### src/rtl/mem_port_arbiter.sv
// ============================================================================
// Module      : mem_port_arbiter
// Description : Arbitrates fetch (port 0) and load/store (port 1) onto one
//               unified memory port with a registered read latency.
//               Optional counters are enabled by defining MEM_ARB_PERF_EN.
// Revision    : 1.0 - initial release
// ============================================================================
`default_nettype none

module mem_port_arbiter #(
    parameter int ADDR_W       = 32,
    parameter int DATA_W       = 32,
    parameter int READ_LATENCY = 1,
    parameter int STARVE_LIMIT = 4
) (
    input  logic              clk,
    input  logic              rst,
    input  logic              if_valid,
    output logic              if_ready,
    input  logic [ADDR_W-1:0] if_addr,
    output logic              if_rvalid,
    output logic [DATA_W-1:0] if_rdata,
    input  logic              d_valid,
    output logic              d_ready,
    input  logic              d_write,
    input  logic [2:0]        d_funct3,
    input  logic [ADDR_W-1:0] d_addr,
    input  logic [DATA_W-1:0] d_wdata,
    output logic              d_rvalid,
    output logic [DATA_W-1:0] d_rdata,
    output logic              mem_write_mem,
    output logic [2:0]        mem_funct3,
    output logic [ADDR_W-1:0] mem_write_address,
    output logic [DATA_W-1:0] mem_write_data,
    output logic [ADDR_W-1:0] mem_read_address,
    input  logic [DATA_W-1:0] mem_read_data,
    output logic              busy
`ifdef MEM_ARB_PERF_EN
    ,
    output logic [31:0]       perf_if_stall,
    output logic [31:0]       perf_d_stall,
    output logic [31:0]       perf_forced
`endif
);

    localparam int          SC_W        = $clog2(STARVE_LIMIT + 1);
    localparam logic [2:0]  FUNCT3_WORD = 3'b010;
    localparam logic [1:0]  LAT_LOAD    = 2'(READ_LATENCY - 1);
    localparam logic [SC_W-1:0] STARVE_MAX = SC_W'(STARVE_LIMIT);

    typedef enum logic [1:0] {
        S_IDLE  = 2'd0,
        S_ISSUE = 2'd1,
        S_WAIT  = 2'd2
    } state_t;

    state_t            state, state_nx;
    logic              owner_data, owner_data_nx;
    logic              is_write, is_write_nx;
    logic [1:0]        lat_cnt, lat_cnt_nx;
    logic [SC_W-1:0]   starve_cnt, starve_cnt_nx;

    logic              if_rvalid_nx, d_rvalid_nx, mem_write_mem_nx;
    logic [DATA_W-1:0] if_rdata_nx, d_rdata_nx, mem_write_data_nx;
    logic [2:0]        mem_funct3_nx;
    logic [ADDR_W-1:0] mem_write_address_nx, mem_read_address_nx;

    logic              starved;
    logic              grant_if;
    logic              grant_d;

    // Data normally wins a tie; a starved fetch overrides it.
    assign starved  = (starve_cnt == STARVE_MAX);
    assign grant_if = (state == S_IDLE) && if_valid && (!d_valid || starved);
    assign grant_d  = (state == S_IDLE) && d_valid && !grant_if;
    assign if_ready = grant_if;
    assign d_ready  = grant_d;
    assign busy     = (state != S_IDLE);

    always_ff @(posedge clk or posedge rst) begin
        if (rst) begin
            state             <= S_IDLE;
            owner_data        <= 1'b0;
            is_write          <= 1'b0;
            lat_cnt           <= '0;
            starve_cnt        <= '0;
            if_rvalid         <= 1'b0;
            if_rdata          <= '0;
            d_rvalid          <= 1'b0;
            d_rdata           <= '0;
            mem_write_mem     <= 1'b0;
            mem_funct3        <= FUNCT3_WORD;
            mem_write_address <= '0;
            mem_write_data    <= '0;
            mem_read_address  <= '0;
        end else begin
            state             <= state_nx;
            owner_data        <= owner_data_nx;
            is_write          <= is_write_nx;
            lat_cnt           <= lat_cnt_nx;
            starve_cnt        <= starve_cnt_nx;
            if_rvalid         <= if_rvalid_nx;
            if_rdata          <= if_rdata_nx;
            d_rvalid          <= d_rvalid_nx;
            d_rdata           <= d_rdata_nx;
            mem_write_mem     <= mem_write_mem_nx;
            mem_funct3        <= mem_funct3_nx;
            mem_write_address <= mem_write_address_nx;
            mem_write_data    <= mem_write_data_nx;
            mem_read_address  <= mem_read_address_nx;
        end
    end

    always_comb begin
        state_nx             = state;
        owner_data_nx        = owner_data;
        is_write_nx          = is_write;
        lat_cnt_nx           = lat_cnt;
        starve_cnt_nx        = starve_cnt;
        if_rvalid_nx         = 1'b0;
        if_rdata_nx          = if_rdata;
        d_rvalid_nx          = 1'b0;
        d_rdata_nx           = d_rdata;
        mem_write_mem_nx     = mem_write_mem;
        mem_funct3_nx        = mem_funct3;
        mem_write_address_nx = mem_write_address;
        mem_write_data_nx    = mem_write_data;
        mem_read_address_nx  = mem_read_address;

        if (grant_if) begin
            starve_cnt_nx = '0;
        end else if ((state == S_IDLE) && if_valid && !starved) begin
            starve_cnt_nx = starve_cnt + SC_W'(1);
        end

        case (state)
            S_IDLE: begin
                if (grant_if) begin
                    owner_data_nx       = 1'b0;
                    is_write_nx         = 1'b0;
                    mem_funct3_nx       = FUNCT3_WORD;
                    mem_read_address_nx = if_addr;
                    state_nx            = S_ISSUE;
                end else if (grant_d) begin
                    owner_data_nx = 1'b1;
                    is_write_nx   = d_write;
                    mem_funct3_nx = d_funct3;
                    if (d_write) begin
                        mem_write_mem_nx     = 1'b1;
                        mem_write_address_nx = d_addr;
                        mem_write_data_nx    = d_wdata;
                    end else begin
                        mem_read_address_nx = d_addr;
                    end
                    state_nx = S_ISSUE;
                end
            end
            S_ISSUE: begin
                if (is_write) begin
                    // The memory commits the write on this edge; ack at once.
                    mem_write_mem_nx     = 1'b0;
                    mem_write_address_nx = '0;
                    d_rvalid_nx          = 1'b1;
                    d_rdata_nx           = '0;
                    state_nx             = S_IDLE;
                end else begin
                    lat_cnt_nx = LAT_LOAD;
                    state_nx   = S_WAIT;
                end
            end
            S_WAIT: begin
                if (lat_cnt == 2'd0) begin
                    if (owner_data) begin
                        d_rvalid_nx = 1'b1;
                        d_rdata_nx  = mem_read_data;
                    end else begin
                        if_rvalid_nx = 1'b1;
                        if_rdata_nx  = mem_read_data;
                    end
                    state_nx = S_IDLE;
                end else begin
                    lat_cnt_nx = lat_cnt - 2'd1;
                end
            end
            default: begin
                state_nx = S_IDLE;
            end
        endcase
    end

`ifdef MEM_ARB_PERF_EN
    always_ff @(posedge clk or posedge rst) begin
        if (rst) begin
            perf_if_stall <= '0;
            perf_d_stall  <= '0;
            perf_forced   <= '0;
        end else begin
            if (if_valid && !if_ready) perf_if_stall <= perf_if_stall + 32'd1;
            if (d_valid && !d_ready)   perf_d_stall  <= perf_d_stall + 32'd1;
            // A fetch grant with data also valid can only come from starvation.
            if (grant_if && d_valid)   perf_forced   <= perf_forced + 32'd1;
        end
    end
`endif

endmodule

`default_nettype wire

### config.mk
export PLATFORM = asap7
export DESIGN_NAME = mem_port_arbiter
export DESIGN_NICKNAME = d
export VERILOG_FILES = /design/src/rtl/mem_port_arbiter.sv
export SDC_FILE = /design/constraint.sdc
export NUM_CORES = 1
export LEC_CHECK = 0
export BUFFER_PORTS_ARGS = -buffer_cell BUFx4_ASAP7_75t_R
export CORE_ASPECT_RATIO = 2
export CORE_MARGIN = 1.5
export CORE_UTILIZATION = 50
export CORNER = BC
export DETAILED_ROUTE_END_ITERATION = 6
export PLACE_DENSITY = 0.79
export SLEW_MARGIN = 20
export SYNTH_ARGS = -nofsm -noshare
export SYNTH_HDL_FRONTEND = slang
export SYNTH_SLANG_ARGS = --single-unit
### constraint.sdc
# times in ps, capacitances in fF
create_clock -name clk -period 620 [get_ports clk]
set_input_delay 31 -clock clk [delete_from_list [all_inputs] [get_ports clk]]
set_output_delay 31 -clock clk [all_outputs]
set_load 2 [all_outputs]
==> results.py, run 1 <==
metrics = {
    "outcome": {
        "status": "completed",
    },
    "sta": {
        "hold_viol": 0,
        "maxSlewHeadroom": 0.398,
        "max_clock_freq_ghz": 2.83,
        "setup_viol": 0,
        "rsz0062_at_grt": "no",
        "maxSlewViolCount": 0,
        "fin_skew_ps": 5.42,
        "post-route-period-util": 0.570,
        "finalSetupTns_ps": 0,
        "fin_crit_ps": 353,
        "tightest_slew_ps": 193,
    },
    "grt": {
        "grt_max_degree": 76,
        "grt_pass1_wl_mm": 4.97,
        "overflow": 0,
        "track_usage": 0.115,
        "grt_pass1_vias": 9012,
    },
    "detailed_routing": {
        "detail_route.vias_per_cell": 6.41,
        "postRouteAntennaNets": 0,
        "dr.pass1.iters": 4,
        "drc": 0,
        "drtIter0Drc": 162,
        "wl_per_cell_um": 2.19,
        "totalWireLength_mm": 3.33,
        "route.vias.total": 9735,
    },
    "cts": {
        "clk_pin_slew_ps": 12,
        "cts.sinks": 175,
        "cts_setup_buffers": 0,
        "clk_latency_ps": 60,
        "cts_max_level": 4,
        "cts_tree": "done",
        "cts-root-buf": "BUFx8",
        "clockBufferDepth": 2,
        "cts_made_buffers": 17,
    },
    "die": {
        "dieArea_um2": 341,
        "die_w_um": 13.8,
        "rows": 79,
        "die_h_um": 24.6,
        "start_util": 0.508,
        "coreArea_um2": 230,
        "ios": 305,
    },
    "logic_synthesis": {
        "synthDistinctLibCells": 30,
        "yosys.area_share.simple": 0.0992,
        "synthArstFlopShare": 1.00,
        "seq_area_frac_synth": 0.567,
        "synth_compound_area_frac": 0.220,
        "yosys_warnings": 1,
        "ys_ff_latch": 175,
        "synth_comb_area_leader": "compound AO/OA/AOI/OAI gates",
        "syn_area_um2": 117,
        "synth.avg_cell_area_um2": 0.152,
        "syn_inst": 772,
        "synthAdderAreaFrac": 0,
        "synth-xor-area-share": 0,
        "ys.flop_type": "DFFASRHQNx1",
    },
    "critical_path": {
        "critPathKind": "flip-flop to flip-flop",
        "crit_path_start_kind": "flip-flop",
        "critPathCaptureType": "flip-flop",
        "crit_arrival_ps": 397,
        "required_ps": 664,
        "worst_r2r_path_depth": 4,
        "cp_max_fo": 33,
    },
    "finish": {
        "layout_common_cells": "304 x BUFx4, 218 x INVx1, 175 x DFFASRHQNx1, 175 x TIEHIx1, 121 x BUFx2",
        "mostFrequentLayoutCell": "BUFx4",
        "fin_cells": 1519,
        "syn2layout_area_growth_pct": 47.9,
        "drive_gt1_frac": 0.453,
        "num_antenna_cells": 0,
        "utilization": 0.752,
        "fill_cells": 1031,
        "nets": 1484,
    },
    "place": {
        "dpl.cell_count": 1366,
        "dp_hpwl_mm": 2.40,
        "io_buffers": 304,
        "gp_congestion": 0.588,
    },
    "hold_path": {
        "whs_path_depth": 3,
        "hold_path.class": "input port to flip-flop",
    },
    "power_and_ir_drop": {
        "p_per_area_mw_per_mm2": 14500,
        "leakagePower_nw": 85.2,
        "peakVddDrop_mv": 7.10,
    },
    "job": {
        "drv_cap": 0,
    },
}
## worst max-delay path, stage by stage, from the launching register on
cell and delay, ps:
DFFASRHQNx1 57, INVx1 19, OR5x1 91, INVx1 119, OA21x2 34
## worst paths after layout
kind / slack [ps] / end / startpoint
worst min-delay path: 0.4 / mem_funct3[2] / d_funct3[2]
worst min register to register: 43 / mem_read_address[30] / mem_read_address[30]
worst max-delay path: 267 / if_rdata[6] / state[0]
min in group asynchronous: 5 / d_rdata[7] / rst
worst max register to register: 267 / if_rdata[6] / state[0]
max in group asynchronous: 430 / mem_write_data[9] / rst
## flip-flops by register name, summed over array words and instances, names as in the netlist
name	flops
mem_read_address	32
lat_cnt	2
mem_funct3	3
state	2
mem_write_address	32
d_rdata	32
mem_write_data	32
owner_data	1
if_rdata	32
mem_write_mem	1
starve_cnt	3
is_write	1
d_rvalid	1
if_rvalid	1
## report_power, final
part | total (mW) | internal [mW] | switching (mW) | leakage (nW)
sequential | 0.809 | 0.727 | 0.0818 | 20.2
combinational | 1.20 | 0.637 | 0.568 | 58.0
clock | 0.492 | 0.303 | 0.188 | 7.03
total | 2.51 | 1.67 | 0.838 | 85.2
## routing by layer
metal | wire length [µm] | global-route usage | share of wire | vias up
M1 | - | - | - | 3484
M2 | 963 | 0.213 | 0.29 | 5240
M3 | 1670 | 0.236 | 0.50 | 821
M4 | 442 | 0.0622 | 0.13 | 190
M5 | 246 | 0.0541 | 0.074 | 0
M6 | 0 | 0 | 0 | 0
M7 | 0 | 0 | 0 | -
## cells by family (layout without fill, tap and decap cells)
family          count (synthesis)  count (layout)
buf+inv                       267             682
flops                         175             175
compound gates                199             199
other cells                     1             175
simple gates                  130             130
## repair_timing
action,CTS,global route
resized for setup,0,0
hold buffers,89,32
hold endpoints to repair,97,36
## stage by stage
| step | worst slack, ps | hold slack, ps | area [µm²] | power, mW |
|---|---|---|---|---|
| after global placement | 276 | 40.7 | 157 | 1.99 |
| after detailed placement | 269 | 40.2 | 157 | 2.00 |
| after floorplan | 135 | 31.8 | 125 | 1.54 |
| after global routing | 250 | -0.383 | 173 | 2.58 |
| after CTS | 268 | 0.0272 | 171 | 2.50 |
| final | 267 | 0.435 | 173 | 2.51 |
## synthesized netlist by cell type, drive strengths merged, types with 2 or more instances
cell       count  area, µm²
OR2           34       2.97
OA21          67       6.84
AO22          35       4.59
NOR2           4      0.350
OR3           48       4.20
AOI221        18       3.67
OA211         19       2.22
DFFASRHQN    175       66.3
AO21           8      0.700
INV          220       9.67
OA31          14       3.06
BUF           47       3.70
OAI21          2      0.233
AND3          20       1.75
AND2          17       1.60
NAND2          4      0.408
AO32          33       3.85
## area by class of cell
class / count / area, µm² / share of cell area
multi-input cells: 329 / 37.3 / 0.216
repair buffers: 430 / 40.3 / 0.233
inverters: 220 / 9.70 / 0.0560
clock inverters: 10 / 0.889 / 0.00513
flip-flops and latches: 175 / 66.3 / 0.383
well taps: 158 / 4.61 / 0.0266
clock buffers: 22 / 6.36 / 0.0367
tie cells: 175 / 7.65 / 0.0442
(Power assumes the default switching activity.)
==> run 2, diff against run 1 <==
--- a/config.mk
+++ b/config.mk
@@ -5,6 +5,7 @@
 export SDC_FILE = /design/constraint.sdc
 export NUM_CORES = 1
 export LEC_CHECK = 0
+export ABC_AREA = 1
 export BUFFER_PORTS_ARGS = -buffer_cell BUFx4_ASAP7_75t_R
 export CORE_ASPECT_RATIO = 2
 export CORE_MARGIN = 1.5
==> constraint.sdc (replaced) <==
# times in ps, capacitances in fF
create_clock -name clk -period 327 [get_ports clk]
set_input_delay 16.35 -clock clk [delete_from_list [all_inputs] [get_ports clk]]
set_output_delay 16.35 -clock clk [all_outputs]
set_load 2 [all_outputs]
==> run 2 against run 1 <==
Net effect:
- synthesized area increased by 7.2%
- critical path depth increased by 4
- clock skew fell by 1.4 ps
- setup slack worse by 250 ps
- sequential share of layout area fell by 5.0 points
- die area is 6.0% higher
- cell count grew 24%
- via count is 18% higher
- synthesized cell count up 15%
- flip-flop and latch count is the same
- critical path type unchanged
- critical endpoint is now mem_write_data[19]
- largest cell class unchanged
==> results.py, run 2 <==
metrics = {
    "logic_synthesis": {
        "ys_ff_latch": 175,
        "syn_inst": 884,
        "yosys_warnings": 1,
        "syn_area_um2": 126,
        "yosysTopAreaCell": "DFFASRHQNx1",
        "synth.avg_cell_area_um2": 0.142,
        "synth_area_leaders": "DFFASRHQNx1 53%, OAI21x1 9.4%, INVx1 7.6%",
        "synthArstFlopShare": 1.00,
        "seq_area_frac_synth": 0.528,
        "ys.flop_type": "DFFASRHQNx1",
        "synthTopCellsByCount": "219 x INVx1, 175 x DFFASRHQNx1, 101 x OAI21x1",
        "synthDistinctLibCells": 26,
        "yosysMostFrequentCell": "INVx1",
        "synth_top_area_frac": 0.528,
    },
    "critical_path": {
        "endpoint": "mem_write_data[19]",
        "r2r_end": "mem_write_data[19]",
        "worst_r2r_path_depth": 8,
        "crit_arrival_ps": 351,
        "reg2reg_slack_ps": 19,
        "critPathCaptureType": "flip-flop",
        "required_ps": 370,
        "startpoint": "state[1]",
        "cp_max_fo": 64,
        "crit_path_start_kind": "flip-flop",
        "rr_startpoint": "state[1]",
        "critPathKind": "flip-flop to flip-flop",
    },
    "power_and_ir_drop": {
        "p_per_area_mw_per_mm2": 26400,
        "power_frac_seq": 0.296,
        "peakVddDrop_mv": 16.5,
        "leakagePower_nw": 96.3,
        "finalPower_mw": 5.26,
        "p_sw_frac": 0.386,
        "switchingPower_mw": 2.03,
        "cellInternalPower_mw": 3.23,
        "pwr-share-comb": 0.530,
        "p_clk_frac": 0.173,
    },
    "sta": {
        "maxSlewHeadroom": 0.506,
        "fin_skew_ps": 4.05,
        "setup_viol": 0,
        "tightest_slew_ps": 158,
        "hold_slack_ps": 1.22,
        "fin_crit_ps": 308,
        "maxSlewViolCount": 0,
        "rsz0062_at_grt": "no",
        "max_clock_freq_ghz": 3.25,
        "finalSetupTns_ps": 0,
        "post-route-period-util": 0.941,
        "hold_viol": 0,
    },
    "detailed_routing": {
        "drtIter0Drc": 223,
        "m4_length_um": 506,
        "drc": 0,
        "dr_wl_m3_mm": 2.06,
        "dr.pass1.iters": 4,
        "wl_per_cell_um": 2.05,
        "drt-m2-wl_mm": 1.08,
        "detail_route.vias_per_cell": 6.13,
        "postRouteAntennaNets": 0,
        "route.vias.total": 11500,
        "totalWireLength_mm": 3.85,
    },
    "place": {
        "dpl.cell_count": 1493,
        "gp_congestion": 0.560,
        "dp_hpwl_mm": 2.56,
        "placed_area_um2": 167,
        "io_buffers": 304,
    },
    "grt": {
        "overflow": 0,
        "grt_max_degree": 65,
        "grt_pass1_vias": 10800,
        "grt_pass1_wl_mm": 5.66,
        "track_usage": 0.125,
    },
    "job": {
        "drv_cap": 0,
    },
    "finish": {
        "nets": 1840,
        "layout_common_cells": "358 x BUFx2, 304 x BUFx4, 218 x INVx1",
        "stdcell_area_um2": 199,
        "mostFrequentLayoutCell": "BUFx2",
        "fin_cells": 1878,
        "syn2layout_area_growth_pct": 58.9,
        "multiInputGateArea_um2": 44.5,
        "drive_gt1_frac": 0.424,
        "regArea_um2": 66.3,
        "fill_cells": 969,
        "num_antenna_cells": 0,
    },
    "cts": {
        "clockBufferDepth": 2,
        "clk_pin_slew_ps": 10,
        "cts.sinks": 175,
        "cts_max_level": 4,
        "cts_tree": "done",
        "clk_latency_ps": 59,
        "cts_resized": 0,
        "cts-root-buf": "BUFx8",
        "cts_made_buffers": 17,
        "cts_setup_buffers": 0,
    },
    "die": {
        "ios": 305,
        "coreArea_um2": 247,
        "die_w_um": 14.2,
        "rows": 82,
        "dieArea_um2": 361,
        "start_util": 0.507,
        "die_h_um": 25.4,
    },
    "hold_path": {
        "hold_path.class": "input port to flip-flop",
    },
    "outcome": {
        "status": "completed",
    },
}
## run 2: how the worst min path moves through the flow
stage	start	slack (ps)	cells past startpoint	endpoint
2_1_floorplan	d_addr[10]	16	2	mem_write_address[10]
3_3_place_gp	d_funct3[1]	35	3	mem_funct3[1]
3_5_place_dp	d_funct3[1]	36	3	mem_funct3[1]
4_1_cts	mem_read_data[27]	-25	3	d_rdata[27]
5_1_grt	d_write	0.4	5	mem_write_mem
6_report	d_write	1	5	mem_write_mem
## run 2: cells by family (layout without fill, tap and decap cells)
logic type	count (synthesis)	count (layout)	share of synthesized area
compound gates	275	275	0.244
flops	175	175	0.528
buf+inv	278	934	0.117
other cells	1	175	0.000348
simple gates	155	155	0.110
## run 2: layer usage
layer	track usage	up-vias	part of all wire
M1	-	4220	-
M2	0.222	6175	0.28
M3	0.276	913	0.54
M4	0.0612	194	0.13
M5	0.0507	2	0.052
M6	0	0	0
M7	0	-	0
## run 2: layout make-up
class / instances / area share
sequential: 175 / 0.333
tie: 175 / 0.0384
timing repair buffer: 682 / 0.298
inverter: 223 / 0.0494
tap: 164 / 0.0240
clock buffer: 25 / 0.0335
multi-input combinational: 430 / 0.223
clock inverter: 4 / 0.00146
## run 2: critical path, stage by stage (launching register included)
cell and delay (ps):
DFFASRHQNx1 70, NAND2x2 18, NOR2x2 17, BUFx3 36
AOI211x1 40, BUFx6f 35, NOR2x1 18, AO21x1 15
BUFx2 13
## run 2: timing repair
| item | CTS | global route |
|---|---|---|
| setup endpoints to repair | 0 | 0 |
| hold buffers | 306 | 50 |
| hold endpoints to repair | 217 | 51 |
## run 2: stage by stage
stage	util	setup WS [ps]
floorplan	-	80.8
global placement	0.673	40.0
detailed placement	0.673	36.4
CTS	0.791	32.3
global route	0.806	11.2
finish	0.806	19.3
## run 2: power by group through the flow
| stage | Clock, mW | Combinational (mW) | Sequential (mW) |
|---|---|---|---|
| global route | 0.938 | 2.90 | 1.58 |
| detailed placement | 0 | 2.54 | 1.57 |
| finish | 0.910 | 2.79 | 1.56 |
| global placement | 0 | 2.52 | 1.56 |
| floorplan | 0 | 1.71 | 1.53 |
| CTS | 0.915 | 2.75 | 1.55 |
==> run 3, diff against run 2 <==
--- a/config.mk
+++ b/config.mk
@@ -7,12 +7,14 @@
 export LEC_CHECK = 0
 export ABC_AREA = 1
 export BUFFER_PORTS_ARGS = -buffer_cell BUFx4_ASAP7_75t_R
+export CELL_PAD_IN_SITES_DETAIL_PLACEMENT = 0
+export CELL_PAD_IN_SITES_GLOBAL_PLACEMENT = 1
 export CORE_ASPECT_RATIO = 2
 export CORE_MARGIN = 1.5
-export CORE_UTILIZATION = 50
+export CORE_UTILIZATION = 41
 export CORNER = BC
 export DETAILED_ROUTE_END_ITERATION = 6
-export PLACE_DENSITY = 0.79
+export PLACE_DENSITY = 0.82
 export SLEW_MARGIN = 20
 export SYNTH_ARGS = -nofsm -noshare
 export SYNTH_HDL_FRONTEND = slang
==> run 3 against run 2 <==
Net effect:
- critical path depth unchanged
- routed wire length shrank 4.4%
- hold slack gained 0.34 ps
- final area rose by 1.7%
- count of clock-buffer cells in the layout decreased by 5
- sequential power barely moved
- die area rose by 18%
- fmax decreased by 0.48%
- total power fell by 0.19%
- first-iteration DRC count up 6.3%
- critical endpoint is now mem_read_address[30]
- non-clock buffer count grew 34
- cell count increased by 2.9%
==> results.py, run 3 (synthesis results as in run 2) <==
metrics = {
    "outcome": {
        "status": "completed",
    },
    "finish": {
        "mostFrequentLayoutCell": "BUFx2",
        "nets": 1874,
        "num_antenna_cells": 0,
        "fin_cells": 1933,
        "syn2layout_area_growth_pct": 61.6,
        "layout_common_cells": "391 x BUFx2, 304 x BUFx4, 218 x INVx1",
        "drive_gt1_frac": 0.436,
    },
    "place": {
        "gp_congestion": 0.559,
        "place_ws_ps": 37.9,
        "dp_hpwl_mm": 2.58,
        "io_buffers": 304,
        "dpl.cell_count": 1511,
    },
    "sta": {
        "setup_slack_ps": 17.9,
        "finalSetupTns_ps": 0,
        "fin_skew_ps": 4.65,
        "maxSlewHeadroom": 0.303,
        "setup_viol": 0,
        "hold_viol": 0,
        "fin_crit_ps": 309,
        "tightest_slew_ps": 223,
        "rsz0062_at_grt": "no",
        "maxSlewViolCount": 0,
        "max_clock_freq_ghz": 3.23,
        "post-route-period-util": 0.945,
    },
    "cts": {
        "clockBufferDepth": 2,
        "cts-root-buf": "BUFx8",
        "clk_pin_slew_ps": 12,
        "cts_made_buffers": 17,
        "cts.sinks": 175,
        "cts_max_level": 4,
        "cts_tree": "done",
        "clk_latency_ps": 60,
    },
    "critical_path": {
        "crit_arrival_ps": 359,
        "cpMaxStageDelayCell": "DFFASRHQNx1",
        "crit_chain": "NAND2x2, NOR2x2, NAND2x1, BUFx3, NAND2x2, BUFx6f, NOR2x1, AOI21x1",
        "path_common_cell": "NAND2x2",
        "critPathCaptureType": "flip-flop",
        "crit_path_start_kind": "flip-flop",
        "critPathKind": "flip-flop to flip-flop",
        "worstPathBufferInverterCount": 2,
        "slowest_delay_ps": 70,
        "crit_family": "simple AND/OR/NAND/NOR gates",
        "required_ps": 376,
        "cp_max_fo": 45,
    },
    "die": {
        "die_w_um": 15.4,
        "coreArea_um2": 303,
        "ios": 305,
        "rows": 91,
        "die_h_um": 27.7,
        "dieArea_um2": 427,
        "start_util": 0.415,
    },
    "job": {
        "drv_cap": 0,
    },
    "power_and_ir_drop": {
        "p_per_area_mw_per_mm2": 25900,
        "p_sw_frac": 0.392,
        "pwr-share-comb": 0.534,
        "peakVddDrop_mv": 10.1,
        "switchingPower_mw": 2.06,
        "leakagePower_nw": 98.1,
        "p_clk_frac": 0.171,
        "cellInternalPower_mw": 3.19,
        "power_frac_seq": 0.295,
    },
    "grt": {
        "grt_pass1_vias": 10500,
        "grt_pass1_wl_mm": 5.60,
        "track_usage": 0.104,
        "overflow": 0,
        "grt_max_degree": 66,
    },
    "detailed_routing": {
        "drtIter0Drc": 237,
        "wl_per_cell_um": 1.90,
        "drc": 0,
        "totalWireLength_mm": 3.68,
        "route.vias.total": 11200,
        "dr.pass1.iters": 4,
        "detail_route.vias_per_cell": 5.80,
        "postRouteAntennaNets": 0,
    },
    "hold_path": {
        "hold_path.class": "input port to flip-flop",
    },
}
run 3: cell count changes in the layout (fill, tap and decap cells not counted), sizes merged:
cell,delta
CKINVDC,+2
BUF,+29
INV,+6
run 3: worst register-to-register path, stage by stage (launching register included):
cell	delay, ps
DFFASRHQNx1	70
NAND2x2	31
NOR2x2	22
NAND2x1	19
BUFx3	39
NAND2x2	15
BUFx6f	20
NOR2x1	74
AOI21x1	11
run 3: stage by stage:
step / total power, mW / hold slack (ps) / util / cell area [µm²]
after floorplan: 3.24 / 16.0 / - / 133
after CTS: 5.23 / -27.1 / 0.652 / 197
after detailed placement: 4.12 / 35.5 / 0.552 / 167
final: 5.25 / 1.56 / 0.671 / 203
after global routing: 5.44 / -0.204 / 0.671 / 203
after global placement: 4.10 / 35.2 / 0.552 / 167
run 3: power groups by stage:
stage               combinational, mW  clock [mW]  sequential (mW)
finish                           2.80       0.897             1.55
global route                     2.93       0.933             1.57
CTS                              2.77       0.911             1.55
detailed placement               2.56           0             1.56
global placement                 2.54           0             1.56
floorplan                        1.71           0             1.53
run 3: final timing paths:
kind / start / endpoint / slack [ps] / cells past startpoint
hold / removal: d_addr[14] / mem_read_address[14] / 2 / 5
hold reg to reg: d_rdata[12] / d_rdata[12] / 37 / 1
max in group asynchronous: rst / mem_read_address[10] / 188 / 5
setup / recovery: state[1] / mem_read_address[30] / 18 / 8
min in group asynchronous: rst / mem_write_address[17] / 4 / 4
setup reg to reg: state[1] / mem_read_address[30] / 18 / 8
run 3: layout make-up:
type	instances	area, µm²
Sequential cell	175	66.3
Inverter	223	9.86
Tap cell	182	5.31
Clock inverter	12	1.60
Timing Repair Buffer	716	61.9
Clock buffer	20	5.73
Multi-Input combinational cell	430	44.5
Tie cell	175	7.65
Fill cell	1511	99.6
run 3: what timing repair did:
action	4_1_cts	5_1_grt
hold buffers	311	79
gates resized for setup	0	0
setup buffers	0	0
hold endpoints to repair	189	62
run 3: per-layer routing:
metal | global-route usage | routed length [µm] | vias up
M1 | - | - | 4291
M2 | 0.209 | 1220 | 6108
M3 | 0.220 | 1880 | 703
M4 | 0.0524 | 456 | 117
M5 | 0.0286 | 128 | 0
M6 | 0 | 0 | 0
M7 | 0 | 0 | -
